File: src/rtl/pic_pkg.sv
// pic_pkg: shared ring helpers for the PIC core. Every vector is handled in
// a 32-bit container; only the low n bits take part in the ring, so the same
// helpers serve any request count from 2 to 32.
package pic_pkg;

  localparam int RING_MAX = 32;
  localparam logic [5:0] RANK_NONE = 6'd32;

  // Width of a level index; never narrower than one bit.
  function automatic int idx_width(input int n);
    return (n <= 2) ? 1 : $clog2(n);
  endfunction

  // (a + b) mod n for a, b < 32 and b < n.
  function automatic logic [5:0] ring_add(input logic [5:0] a, input logic [5:0] b, input int n);
    logic [6:0] s;
    s = {1'b0, a} + {1'b0, b};
    if (s >= 7'(n)) s = s - 7'(n);
    return s[5:0];
  endfunction

  // Rotate right around an n-bit ring: result[i] = v[(i + sh) mod n].
  function automatic logic [31:0] ring_rotr(input logic [31:0] v, input logic [5:0] sh, input int n);
    logic [31:0] r;
    logic [5:0]  src;
    r = '0;
    for (int i = 0; i < RING_MAX; i++) begin
      src = ring_add(6'(i), sh, n);
      if (i < n) r[i] = v[src[4:0]];
    end
    return r;
  endfunction

  // Rotate left around an n-bit ring: result[(i + sh) mod n] = v[i].
  function automatic logic [31:0] ring_rotl(input logic [31:0] v, input logic [5:0] sh, input int n);
    logic [31:0] r;
    logic [5:0]  dst;
    r = '0;
    for (int i = 0; i < RING_MAX; i++) begin
      dst = ring_add(6'(i), sh, n);
      if (i < n) r[dst[4:0]] = v[i];
    end
    return r;
  endfunction

  // Lowest set bit among the low n bits, RANK_NONE when none is set.
  function automatic logic [5:0] find_first(input logic [31:0] v, input int n);
    logic [5:0] r;
    r = RANK_NONE;
    for (int i = RING_MAX - 1; i >= 0; i--) begin
      if (i < n && v[i]) r = 6'(i);
    end
    return r;
  endfunction

endpackage

File: src/rtl/pic_priority_select.sv
// pic_priority_select: picks the highest-priority set bit of req, where the
// ring starts one past `lowest`. With `nested` set, an in-service bit of equal
// or higher priority than that bit suppresses the result.
module pic_priority_select
  import pic_pkg::*;
#(
  parameter int NUM_IRQ = 8,
  localparam int IDX_W = idx_width(NUM_IRQ)
) (
  input  logic [NUM_IRQ-1:0] req,
  input  logic [NUM_IRQ-1:0] in_service,
  input  logic               nested,
  input  logic [IDX_W-1:0]   lowest,
  output logic               found,
  output logic [IDX_W-1:0]   level
);

  logic [5:0]  top_pos;
  logic [5:0]  req_rank;
  logic [5:0]  isr_rank;
  logic [5:0]  level_ext;
  logic [31:0] req_rot;
  logic [31:0] isr_rot;

  // Rotate so rank 0 is the highest priority, find first, apply nesting, unrotate.
  always_comb begin
    top_pos   = ring_add(6'(lowest), 6'd1, NUM_IRQ);
    req_rot   = ring_rotr(32'(req), top_pos, NUM_IRQ);
    isr_rot   = ring_rotr(32'(in_service), top_pos, NUM_IRQ);
    req_rank  = find_first(req_rot, NUM_IRQ);
    isr_rank  = find_first(isr_rot, NUM_IRQ);
    found     = (req_rank != RANK_NONE) && !(nested && (isr_rank <= req_rank));
    level_ext = ring_add(req_rank, top_pos, NUM_IRQ);
    level     = found ? IDX_W'(level_ext) : '0;
  end

endmodule

File: src/rtl/pic_interrupt_controller_core.sv
// pic_interrupt_controller_core: IRR/ISR engine with fully-nested and rotating
// priority plus the acknowledge/EOI handshake.
// Optional feature macro: PIC_SPECIAL_MASK_MODE_EN adds the special_mask input;
// without it the controller is always fully nested.
module pic_interrupt_controller_core
  import pic_pkg::*;
#(
  parameter int NUM_IRQ = 8,
  localparam int IDX_W = idx_width(NUM_IRQ)
) (
  input  logic               clock,
  input  logic               reset_n,
  input  logic [NUM_IRQ-1:0] irq_in,
  input  logic               level_triggered,
  input  logic [NUM_IRQ-1:0] imr,
  input  logic               auto_rotate,
  input  logic               eoi_valid,
  input  logic               eoi_specific,
  input  logic [IDX_W-1:0]   eoi_level,
  input  logic               set_prio_valid,
  input  logic [IDX_W-1:0]   set_prio_level,
  input  logic               ack_valid,
`ifdef PIC_SPECIAL_MASK_MODE_EN
  input  logic               special_mask,
`endif
  output logic               int_req,
  output logic               ack_vector_valid,
  output logic [IDX_W-1:0]   ack_vector,
  output logic               ack_spurious,
  output logic [NUM_IRQ-1:0] irr,
  output logic [NUM_IRQ-1:0] isr,
  output logic [IDX_W-1:0]   lowest_prio
);

  localparam logic [NUM_IRQ-1:0] ONE = NUM_IRQ'(1);

  logic               smm;
  logic [NUM_IRQ-1:0] irq_prev_reg, irr_reg, isr_reg;
  logic [NUM_IRQ-1:0] irr_next, isr_next;
  logic [IDX_W-1:0]   lowest_reg, lowest_next;
  logic               int_req_reg, vec_valid_reg, spurious_reg;
  logic [IDX_W-1:0]   vec_reg;

  logic [NUM_IRQ-1:0] req_vec;
  logic               cand_found, isr_found;
  logic [IDX_W-1:0]   cand_level, isr_top;
  logic               rotate;
  logic [NUM_IRQ-1:0] ack_set, eoi_clear;

`ifdef PIC_SPECIAL_MASK_MODE_EN
  assign smm = special_mask;
`else
  assign smm = 1'b0;
`endif

  // In special mask mode a level's own in-service bit removes it from contention.
  assign req_vec = irr_reg & ~imr & ~(isr_reg & {NUM_IRQ{smm}});

  pic_priority_select #(.NUM_IRQ(NUM_IRQ)) u_req_sel (
    .req        (req_vec),
    .in_service (isr_reg),
    .nested     (~smm),
    .lowest     (lowest_reg),
    .found      (cand_found),
    .level      (cand_level)
  );

  pic_priority_select #(.NUM_IRQ(NUM_IRQ)) u_isr_sel (
    .req        (isr_reg),
    .in_service ('0),
    .nested     (1'b0),
    .lowest     (lowest_reg),
    .found      (isr_found),
    .level      (isr_top)
  );

  // Next IRR/ISR/priority: ack resolves on pre-EOI ISR and its set beats an EOI clear.
  always_comb begin
    ack_set   = (ack_valid && cand_found) ? (ONE << cand_level) : '0;
    rotate    = eoi_valid && !eoi_specific && isr_found && auto_rotate;
    eoi_clear = '0;
    if (eoi_valid) begin
      if (eoi_specific) begin
        if (32'(eoi_level) < 32'(NUM_IRQ)) eoi_clear = ONE << eoi_level;
      end else if (isr_found) begin
        eoi_clear = ONE << isr_top;
      end
    end
    isr_next = (isr_reg & ~eoi_clear) | ack_set;

    if (level_triggered) irr_next = irq_in;
    else                 irr_next = (irr_reg & ~ack_set) | (irq_in & ~irq_prev_reg);

    lowest_next = lowest_reg;
    if (rotate)
      lowest_next = isr_top;
    else if (set_prio_valid && (32'(set_prio_level) < 32'(NUM_IRQ)))
      lowest_next = set_prio_level;
  end

  // Register all state and the CPU-facing outputs.
  always_ff @(posedge clock) begin
    if (!reset_n) begin
      irq_prev_reg  <= '0;
      irr_reg       <= '0;
      isr_reg       <= '0;
      lowest_reg    <= IDX_W'(NUM_IRQ - 1);
      int_req_reg   <= 1'b0;
      vec_valid_reg <= 1'b0;
      spurious_reg  <= 1'b0;
      vec_reg       <= '0;
    end else begin
      irq_prev_reg  <= irq_in;
      irr_reg       <= irr_next;
      isr_reg       <= isr_next;
      lowest_reg    <= lowest_next;
      int_req_reg   <= cand_found;
      vec_valid_reg <= ack_valid;
      if (ack_valid) begin
        vec_reg      <= cand_found ? cand_level : IDX_W'(NUM_IRQ - 1);
        spurious_reg <= !cand_found;
      end
    end
  end

  assign int_req          = int_req_reg;
  assign ack_vector_valid = vec_valid_reg;
  assign ack_vector       = vec_reg;
  assign ack_spurious     = spurious_reg;
  assign irr              = irr_reg;
  assign isr              = isr_reg;
  assign lowest_prio      = lowest_reg;

endmodule

File: config.mk
export PLATFORM = ihp-sg13g2
export DESIGN_NAME = pic_interrupt_controller_core
export DESIGN_NICKNAME = d
export VERILOG_FILES = /design/src/rtl/pic_pkg.sv /design/src/rtl/pic_priority_select.sv /design/src/rtl/pic_interrupt_controller_core.sv
export SDC_FILE = /design/constraint.sdc
export NUM_CORES = 1
export LEC_CHECK = 0
export ABC_CLOCK_PERIOD_IN_PS = 2620
export BUFFER_PORTS_ARGS = -buffer_cell sg13g2_buf_2
export CORE_MARGIN = 20
export CORE_UTILIZATION = 40
export DETAILED_ROUTE_END_ITERATION = 6
export PLACE_DENSITY = 0.63
export REMOVE_ABC_BUFFERS = 1
export SLEW_MARGIN = 20
export SYNTH_ARGS = -nofsm -noshare
export SYNTH_HDL_FRONTEND = slang
export SYNTH_SLANG_ARGS = --single-unit
File: constraint.sdc
create_clock -name clock -period 2.62 [get_ports clock]
set_input_delay 0.131 -clock clock [delete_from_list [all_inputs] [get_ports clock]]
set_output_delay 0.131 -clock clock [all_outputs]
set_load 0.05 [all_outputs]
==> results of run 1 <==
cell usage in the layout, fill, tap and decap left out, types with 10 or more instances in the layout:
master | synthesis | routed
and2_1 | 21 | 21
tiehi | 1 | 33
dfrbpq_1 | 33 | 33
o21ai_1 | 36 | 36
buf_1 | 11 | 19
nor2_1 | 27 | 27
mux4_1 | 13 | 13
mux2_1 | 32 | 32
nand3_1 | 16 | 16
a21oi_1 | 11 | 11
xnor2_1 | 12 | 12
a22oi_1 | 14 | 14
inv_1 | 15 | 22
buf_2 | 4 | 59
nand2_1 | 27 | 27
nor3_1 | 10 | 10
nor2b_1 | 21 | 21
cells by family after synthesis:
group,count (synthesis)
other,1
muxes,46
xor gates and xnor gates,16
AOI/OAI and AO/OA,73
buffers and inverters,37
and+or+nand+nor,152
DFF,33
timing repair:
| item | in CTS | in global routing |
|---|---|---|
| endpoints found under the hold margin | 0 | 0 |
| setup endpoints to repair | 0 | 14 |
| setup buffers | 0 | 4 |
| gates resized for setup | 0 | 1 |
critical path, cell delays in order, from the launching register on:
cell	delay [ns]
dfrbpq_1	0.25
buf_1	0.23
mux2_1	0.26
mux4_1	0.21
a221oi_1	0.34
a221oi_1	0.15
nor4_1	0.21
xor2_1	0.25
mux2_1	0.26
o21ai_1	0.13
a21oi_1	0.09
per-stage QoR:
| stage | utilization | instances | instance area, um^2 | hold WS, ns |
|---|---|---|---|---|
| detailed placement | 0.459 | 444 | 6030 | 0.300 |
| global placement | 0.459 | 444 | 6030 | 0.295 |
| finish | 0.475 | 464 | 6230 | 0.0616 |
| CTS | 0.472 | 460 | 6200 | 0.0589 |
| floorplan | - | 370 | 5390 | 0.195 |
| global route | 0.475 | 464 | 6230 | 0.0424 |
cell type report:
class | count | area [um^2] | area share
Timing Repair Buffer | 78 | 673 | 0.108
Tie cell | 33 | 240 | 0.0385
Inverter | 17 | 111 | 0.0178
Clock buffer | 9 | 131 | 0.0210
Multi-Input combinational cell | 287 | 3420 | 0.549
Sequential cell | 33 | 1620 | 0.260
Clock inverter | 7 | 38.1 | 0.00612
synth_stat cells, types with 6 or more instances:
cell | number | area share
o21ai_1 | 36 | 0.060
dfrbpq_1 | 33 | 0.30
mux2_1 | 32 | 0.11
nand2_1 | 27 | 0.036
nor2_1 | 27 | 0.036
and2_1 | 21 | 0.035
nor2b_1 | 21 | 0.035
nand3_1 | 16 | 0.027
inv_1 | 15 | 0.015
a22oi_1 | 14 | 0.028
mux4_1 | 13 | 0.092
xnor2_1 | 12 | 0.032
a21oi_1 | 11 | 0.018
buf_1 | 11 | 0.015
nor3_1 | 10 | 0.017
a21o_1 | 6 | 0.014
a221oi_1 | 6 | 0.016
nand2b_1 | 6 | 0.010
power by group through the flow:
stage | sequential [W] | clock [W] | combinational, W
2_1_floorplan | 0.00110 | 0 | 0.00136
3_3_place_gp | 0.000925 | 0 | 0.00199
3_5_place_dp | 0.000927 | 0 | 0.00202
4_1_cts | 0.000919 | 0.000276 | 0.00203
5_1_grt | 0.000933 | 0.000297 | 0.00224
6_report | 0.000918 | 0.000271 | 0.00209
metal layers:
metal | GRT usage | vias up
Metal5 | 0 | -
Metal4 | 0.000571 | 0
Metal3 | 0.0954 | 64
Metal2 | 0.184 | 1286
Metal1 | - | 1488
path summary, 6_finish.rpt:
check,from,end,slack [ns],cells after the start
max,lowest_prio[1],isr[4],0.12,10
max reg2reg,lowest_prio[1],isr[4],0.12,10
min,irq_in[5],irq_prev_reg[5],0.06,2
min reg2reg,irr[4],irr[4],0.31,2
==> results.toml, run 1 <==
[run_status]
outcome = "finished clean"

[timing]
drv_slew = 0
tightest_slew_ns = 0.360
fanout_violations = 0
fin_ws_ns = 0.124
max_freq_mhz = 401
hold_viol = 0
period_minus_slack_ns = 2.50
fin_skew_ns = 0.00814
slew-limit-headroom = 0.856
setup_viol = 0
setup_tns_ns = 0
rsz0062_at_grt = "false"
period_share = 0.952

[pwr]
ir_drop_mv = 10.1
pwr-share-clk = 0.083
power_density_nw_per_um2 = 527
seqPwrFrac = 0.280
switchingPower_w = 0.00144
p_leak_nw = 455
finalPower_w = 0.00328
switching_share = 0.437
p_int_w = 0.00185
combPwrFrac = 0.638

[drt]
drcViolationCount = 0
routed_wl_um = 12100
metal3_length_um = 4790
drt_first_pass_iters = 4
wl_metal2_um = 6980
antenna_left = 0
drt_iter0_drc = 141
wl_metal4_um = 294
vias = 2838
highest-signal-layer = "Metal4"
avgRoutedWirePerCell_um = 26.0
via_per_inst = 6.12

[placement]
gp_congestion = 0.493
io_buffers = 54
hpwl_um = 9700
dp_worst_setup_slack_ns = 0.115

[synth]
ys_warn_count = 1
yosysSeqAreaShare = 0.299
ys_ff_latch = 33
synth_simple_gate_area_share = 0.250
synth_comb_area_leader = "simple AND/OR/NAND/NOR gates"
ys_types = 36
synth-xor-area-share = 0.0430
synth_compound_gate_area_share = 0.137
synth_area_per_cell_um2 = 15.1
synth-main-ff-cell = "dfrbpq_1"
syn_area_um2 = 5410
synth_cells = 358
synthMuxAreaShare = 0.203

[cells_and_area]
nNetsFinal = 489
drive_above_1_share = 0.170
area_growth_pct = 15.2
antenna_cells = 0
num-fill-cells = 802

[die]
nWellTaps = 0
coreArea_um2 = 13100
dieArea_um2 = 24400
initial_core_util = 0.412
die_h_um = 156
ioPinCount = 55
die_w_um = 156
num_rows = 30

[clocking]
h-tree-depth = 3
clock_latency_ns = 0.23
numCtsBuffers = 9
cts_hold_buf = 0
cts_tree = "done"
clock_sinks = 33
cts_buffer_depth = 2
clk_pin_slew_ns = 0.05
cts-root-buf = "buf_4"

[job]
drv_cap = 0

[critical_path]
startpoint_type = "flop"
path_class = "reg2reg"
critPathRequiredTime_ns = 2.73
cp.arrival_ns = 2.61
cp-end-kind = "flop"
critPathMaxFanout = 8

[min_path]
hold_class = "in2reg"

[grt]
grtUsageTotal = 0.0672
antenna_found_initial = 0
overflow = 0
grt_pass1_vias = 2846
grt_pass1_wl_um = 18400
grt_max_degree = 9
Note: power is estimated with default switching activity, not from simulation.
==> run 2, diff against run 1 <==
--- a/config.mk
+++ b/config.mk
@@ -11,6 +11,7 @@
 export CORE_UTILIZATION = 40
 export DETAILED_ROUTE_END_ITERATION = 6
 export PLACE_DENSITY = 0.63
+export RECOVER_POWER = 100
 export REMOVE_ABC_BUFFERS = 1
 export SLEW_MARGIN = 20
 export SYNTH_ARGS = -nofsm -noshare
==> results.toml, run 2 (synthesis results as in run 1) <==
[run_status]
outcome = "finished clean"

[pwr]
p_int_w = 0.00182
seqPwrFrac = 0.283
switching_share = 0.440
ir_drop_mv = 8.16
switchingPower_w = 0.00143
pwr-share-clk = 0.084
p_leak_nw = 456
combPwrFrac = 0.634
finalPower_w = 0.00325
power_density_nw_per_um2 = 526

[drt]
routed_wl_um = 12100
vias = 2853
drcViolationCount = 0
avgRoutedWirePerCell_um = 26.1
via_per_inst = 6.15
drt_first_pass_iters = 4
antenna_left = 0
drt_iter0_drc = 148

[cells_and_area]
final_cells = 464
antenna_cells = 0
nNetsFinal = 489
final_cell_mix = "buf_1 (46), o21ai_1 (36), dfrbpq_1 (33), tiehi (33)"
drive_above_1_share = 0.108
final_cell_area_um2 = 6180
final_common_cell = "buf_1"
area_growth_pct = 14.3

[timing]
rsz0062_at_grt = "false"
slew-limit-headroom = 0.863
fin_ws_ns = 0.157
period_share = 0.940
drv_slew = 0
fin_skew_ns = 0.00739
period_minus_slack_ns = 2.46
tightest_slew_ns = 0.343
fanout_violations = 0
setup_tns_ns = 0
max_freq_mhz = 406
hold_viol = 0
setup_viol = 0

[grt]
metal2_usage = 0.184
use_metal4 = 0.000571
grt_pass1_wl_um = 18400
metal3_usage = 0.0954
antenna_found_initial = 0
grtUsageTotal = 0.0672
grt_max_degree = 9
top_usage_layer = "Metal2"
overflow = 0
grt_pass1_vias = 2846

[critical_path]
cpMaxStageDelayCell = "xor2_1"
reg2reg_to = "isr[3]"
critPathMaxFanout = 8
cp.arrival_ns = 2.55
crit_buf_inv = 2
critPathRequiredTime_ns = 2.71
path_class = "reg2reg"
cp-endpoint = "isr[3]"
r2r_start = "lowest_prio[0]"
cp-end-kind = "flop"
startpoint_type = "flop"
reg2regPathDepth = 12
crit_chain = "buf_1 -> nor2_1 -> xnor2_1 -> mux2_1 -> nand2b_1 -> a221oi_1 -> buf_1 -> nor2_1 -> a221oi_1 -> xor2_1 -> nand3_1 -> o21ai_1"
critPathTopFamily = "compound AO/OA/AOI/OAI gates"
cp.depth = 12
startpoint = "lowest_prio[0]"
rrSetupSlack_ns = 0.16
slowest_delay_ns = 0.28

[placement]
gp_congestion = 0.493
place_area_um2 = 6030
hpwl_um = 9700
io_buffers = 54
placed_cells = 444
dp_worst_setup_slack_ns = 0.115

[die]
dieArea_um2 = 24400
die_w_um = 156
num_rows = 30
initial_core_util = 0.412
nWellTaps = 0
coreArea_um2 = 13100
die_h_um = 156
ioPinCount = 55

[clocking]
cts_buffer_depth = 2
clock_sinks = 33
h-tree-depth = 3
cts-root-buf = "buf_4"
clk_pin_slew_ns = 0.05
clock_latency_ns = 0.23
cts_tree = "done"
numCtsBuffers = 9
cts_hold_buf = 0

[job]
drv_cap = 0

[min_path]
hold_class = "in2reg"
## run 2: cell count changes in the layout (fill, tap and decap cells not counted)
| cell | change |
|---|---|
| nor2_2 | -1 |
| and3_1 | +1 |
| buf_1 | +27 |
| nor2_1 | +1 |
| and3_2 | -1 |
| buf_2 | -27 |
## run 2: metal layers
metal | up-vias | share of wire | wire length (um)
Metal3 | 83 | 0.40 | 4800
Metal1 | 1489 | - | -
Metal5 | - | 0 | 0
Metal4 | 0 | 0.032 | 381
Metal2 | 1281 | 0.57 | 6920
## run 2: power groups by stage
stage                     logic, W  clock network (W)  registers [W]
after floorplan            0.00136                  0        0.00110
after global placement     0.00199                  0       0.000925
after detailed placement   0.00202                  0       0.000927
after CTS                  0.00203           0.000276       0.000919
after global routing       0.00221           0.000297       0.000932
final                      0.00206           0.000272       0.000920
## run 2: timing repair
item / in CTS / in global routing
resized for setup: 0 / 1
setup endpoints to repair: 0 / 14
setup buffers: 0 / 4
## run 2: worst min path at each step
stage,from,endpoint,cells past startpoint,slack (ns)
global placement,irq_in[1],irq_prev_reg[1],2,0.29
floorplan,reset_n,lowest_prio[2],1,0.20
finish,irq_in[5],irq_prev_reg[5],2,0.06
global route,irq_in[6],irq_prev_reg[6],2,0.04
detailed placement,irq_in[5],irq_prev_reg[5],2,0.30
CTS,irq_in[5],irq_prev_reg[5],2,0.06
## run 2: worst register-to-register path: stages (launching register included)
cell and delay (ns):
dfrbpq_1 0.26, buf_1 0.24, nor2_1 0.12, xnor2_1 0.15, mux2_1 0.23, nand2b_1 0.11
a221oi_1 0.15, buf_1 0.14, nor2_1 0.05, a221oi_1 0.25, xor2_1 0.28, nand3_1 0.20
o21ai_1 0.13
## run 2: through the flow
stage	util	hold WS (ns)
floorplan	-	0.195
global placement	0.459	0.295
detailed placement	0.459	0.300
CTS	0.472	0.0589
global route	0.471	0.0424
finish	0.471	0.0636
## run 2: final cells by class
class	count	area (um^2)
fill	814	6940
sequential	33	1620
clock buffer	9	131
multi-input combinational	287	3420
inverter	17	111
tie	33	240
timing repair buffer	78	624
clock inverter	7	38.1
==> run 3, diff against run 2 <==
--- a/config.mk
+++ b/config.mk
@@ -5,7 +5,7 @@
 export SDC_FILE = /design/constraint.sdc
 export NUM_CORES = 1
 export LEC_CHECK = 0
-export ABC_CLOCK_PERIOD_IN_PS = 2620
+export ABC_CLOCK_PERIOD_IN_PS = 2300
 export BUFFER_PORTS_ARGS = -buffer_cell sg13g2_buf_2
 export CORE_MARGIN = 20
 export CORE_UTILIZATION = 40
==> constraint.sdc (replaced) <==
create_clock -name clock -period 2.3 [get_ports clock]
set_input_delay 0.115 -clock clock [delete_from_list [all_inputs] [get_ports clock]]
set_output_delay 0.115 -clock clock [all_outputs]
set_load 0.05 [all_outputs]
==> results.toml, run 3 (synthesis results as in run 1) <==
[drt]
routed_wl_um = 11900
drcViolationCount = 0
antenna_left = 0
drt_first_pass_iters = 4
vias = 2897
via_per_inst = 5.96
avgRoutedWirePerCell_um = 24.5
drt_iter0_drc = 180

[die]
ioPinCount = 55
nWellTaps = 0
initial_core_util = 0.412
coreArea_um2 = 13100
num_rows = 30
dieArea_um2 = 24400
die_h_um = 156
die_w_um = 156

[min_path]
min_from = "irq_in[0]"
hold_end = "irq_prev_reg[0]"
whs_path_depth = 2
hold_class = "in2reg"

[pwr]
pwr-share-clk = 0.079
p_leak_nw = 445
switching_share = 0.427
power_density_nw_per_um2 = 599
seqPwrFrac = 0.273
ir_drop_mv = 8.42
p_int_w = 0.00220
switchingPower_w = 0.00164
combPwrFrac = 0.648

[timing]
max_freq_mhz = 458
slew-limit-headroom = 0.876
drv_slew = 0
period_minus_slack_ns = 2.18
hold_viol = 0
setup_viol = 0
period_share = 0.949
fanout_violations = 0
fin_skew_ns = 0.00480
rsz0062_at_grt = "true"
fin_ws_ns = 0.118
setup_tns_ns = 0
tightest_slew_ns = 0.310

[grt]
grtUsageTotal = 0.0679
grt_pass1_wl_um = 18600
grt_pass1_vias = 2872
grt_max_degree = 9
antenna_found_initial = 0
overflow = 0

[cells_and_area]
final_cell_mix = "buf_1 (60), buf_2 (38), o21ai_1 (36)"
area_growth_pct = 18.4
nNetsFinal = 511
final_common_cell = "buf_1"
final_cells = 486
antenna_cells = 0
drive_above_1_share = 0.136
num-fill-cells = 808

[critical_path]
cp.arrival_ns = 2.28
reg2regPathDepth = 13
cp-end-kind = "flop"
startpoint = "lowest_prio[1]"
reg2reg_to = "irr[2]"
path_class = "reg2reg"
critPathMaxFanout = 8
r2r_start = "lowest_prio[1]"
rrSetupSlack_ns = 0.12
startpoint_type = "flop"
critPathRequiredTime_ns = 2.40

[clocking]
cts_tree = "done"
cts_buffer_depth = 2
numCtsBuffers = 9
h-tree-depth = 3
clock_latency_ns = 0.23
clk_pin_slew_ns = 0.04
cts-root-buf = "buf_4"
cts_hold_buf = 0
clock_sinks = 33

[job]
drv_cap = 0

[placement]
placed_cells = 457
gp_congestion = 0.493
io_buffers = 54
dp_worst_setup_slack_ns = 0.0666
hpwl_um = 9730

[run_status]
outcome = "finished clean"
[run 3: cell types whose count changed in the layout (fill, tap and decap cells not counted), sizes merged]
cell,before,now
buf,87,109
[run 3: layout make-up]
cell class              count  area, um^2  area share
tie cells                  33         240      0.0374
inverters                  17         111      0.0173
multi-input cells         287        3430       0.536
flip-flops and latches     33        1620       0.253
clock buffers               9         131      0.0204
repair buffers            100         827       0.129
clock inverters             7        38.1     0.00595
[run 3: critical path: stages, from the launching register on]
cell,delay (ns)
dfrbpq_2,0.20
buf_8,0.08
nand2_2,0.07
xnor2_1,0.20
mux2_1,0.22
mux2_2,0.17
a221oi_1,0.20
buf_2,0.13
o21ai_1,0.09
a221oi_1,0.21
o21ai_1,0.16
buf_2,0.13
and3_2,0.12
a22oi_1,0.08
[run 3: repair_timing]
action / 4_1_cts / 5_1_grt
gates resized for setup: 0 / 11
setup endpoints to repair: 0 / 20
setup buffers: 0 / 13
[run 3: layer usage]
metal   vias up  GRT usage  wire (um)
Metal5        -          0          0
Metal1     1524          -          -
Metal3       67     0.0938       4600
Metal4        0    0.00152        423
Metal2     1306      0.188       6900
[run 3: power by group through the flow]
| stage | sequential, W | clock (W) | combinational [W] |
|---|---|---|---|
| finish | 0.00105 | 0.000304 | 0.00248 |
| global route | 0.00107 | 0.000331 | 0.00268 |
| CTS | 0.00105 | 0.000309 | 0.00239 |
| detailed placement | 0.00106 | 0 | 0.00237 |
| global placement | 0.00105 | 0 | 0.00235 |
| floorplan | 0.00126 | 0 | 0.00155 |
[run 3: how the worst max path moves through the flow]
stage / end / slack (ns)
after global routing: irr[2] / -0.05
final: irr[2] / 0.12
after global placement: isr[4] / 0.08
after detailed placement: isr[4] / 0.07
after CTS: isr[7] / 0.04
after floorplan: isr[1] / -0.29
[run 3: through the flow]
| step | area [um^2] | hold slack (ns) | utilization | total power, W |
|---|---|---|---|---|
| floorplan | 5390 | 0.179 | - | 0.00280 |
| global placement | 6160 | 0.281 | 0.469 | 0.00341 |
| detailed placement | 6160 | 0.281 | 0.469 | 0.00343 |
| CTS | 6330 | 0.0405 | 0.482 | 0.00375 |
| global route | 6400 | 0.0397 | 0.488 | 0.00408 |
| finish | 6400 | 0.0445 | 0.488 | 0.00383 |
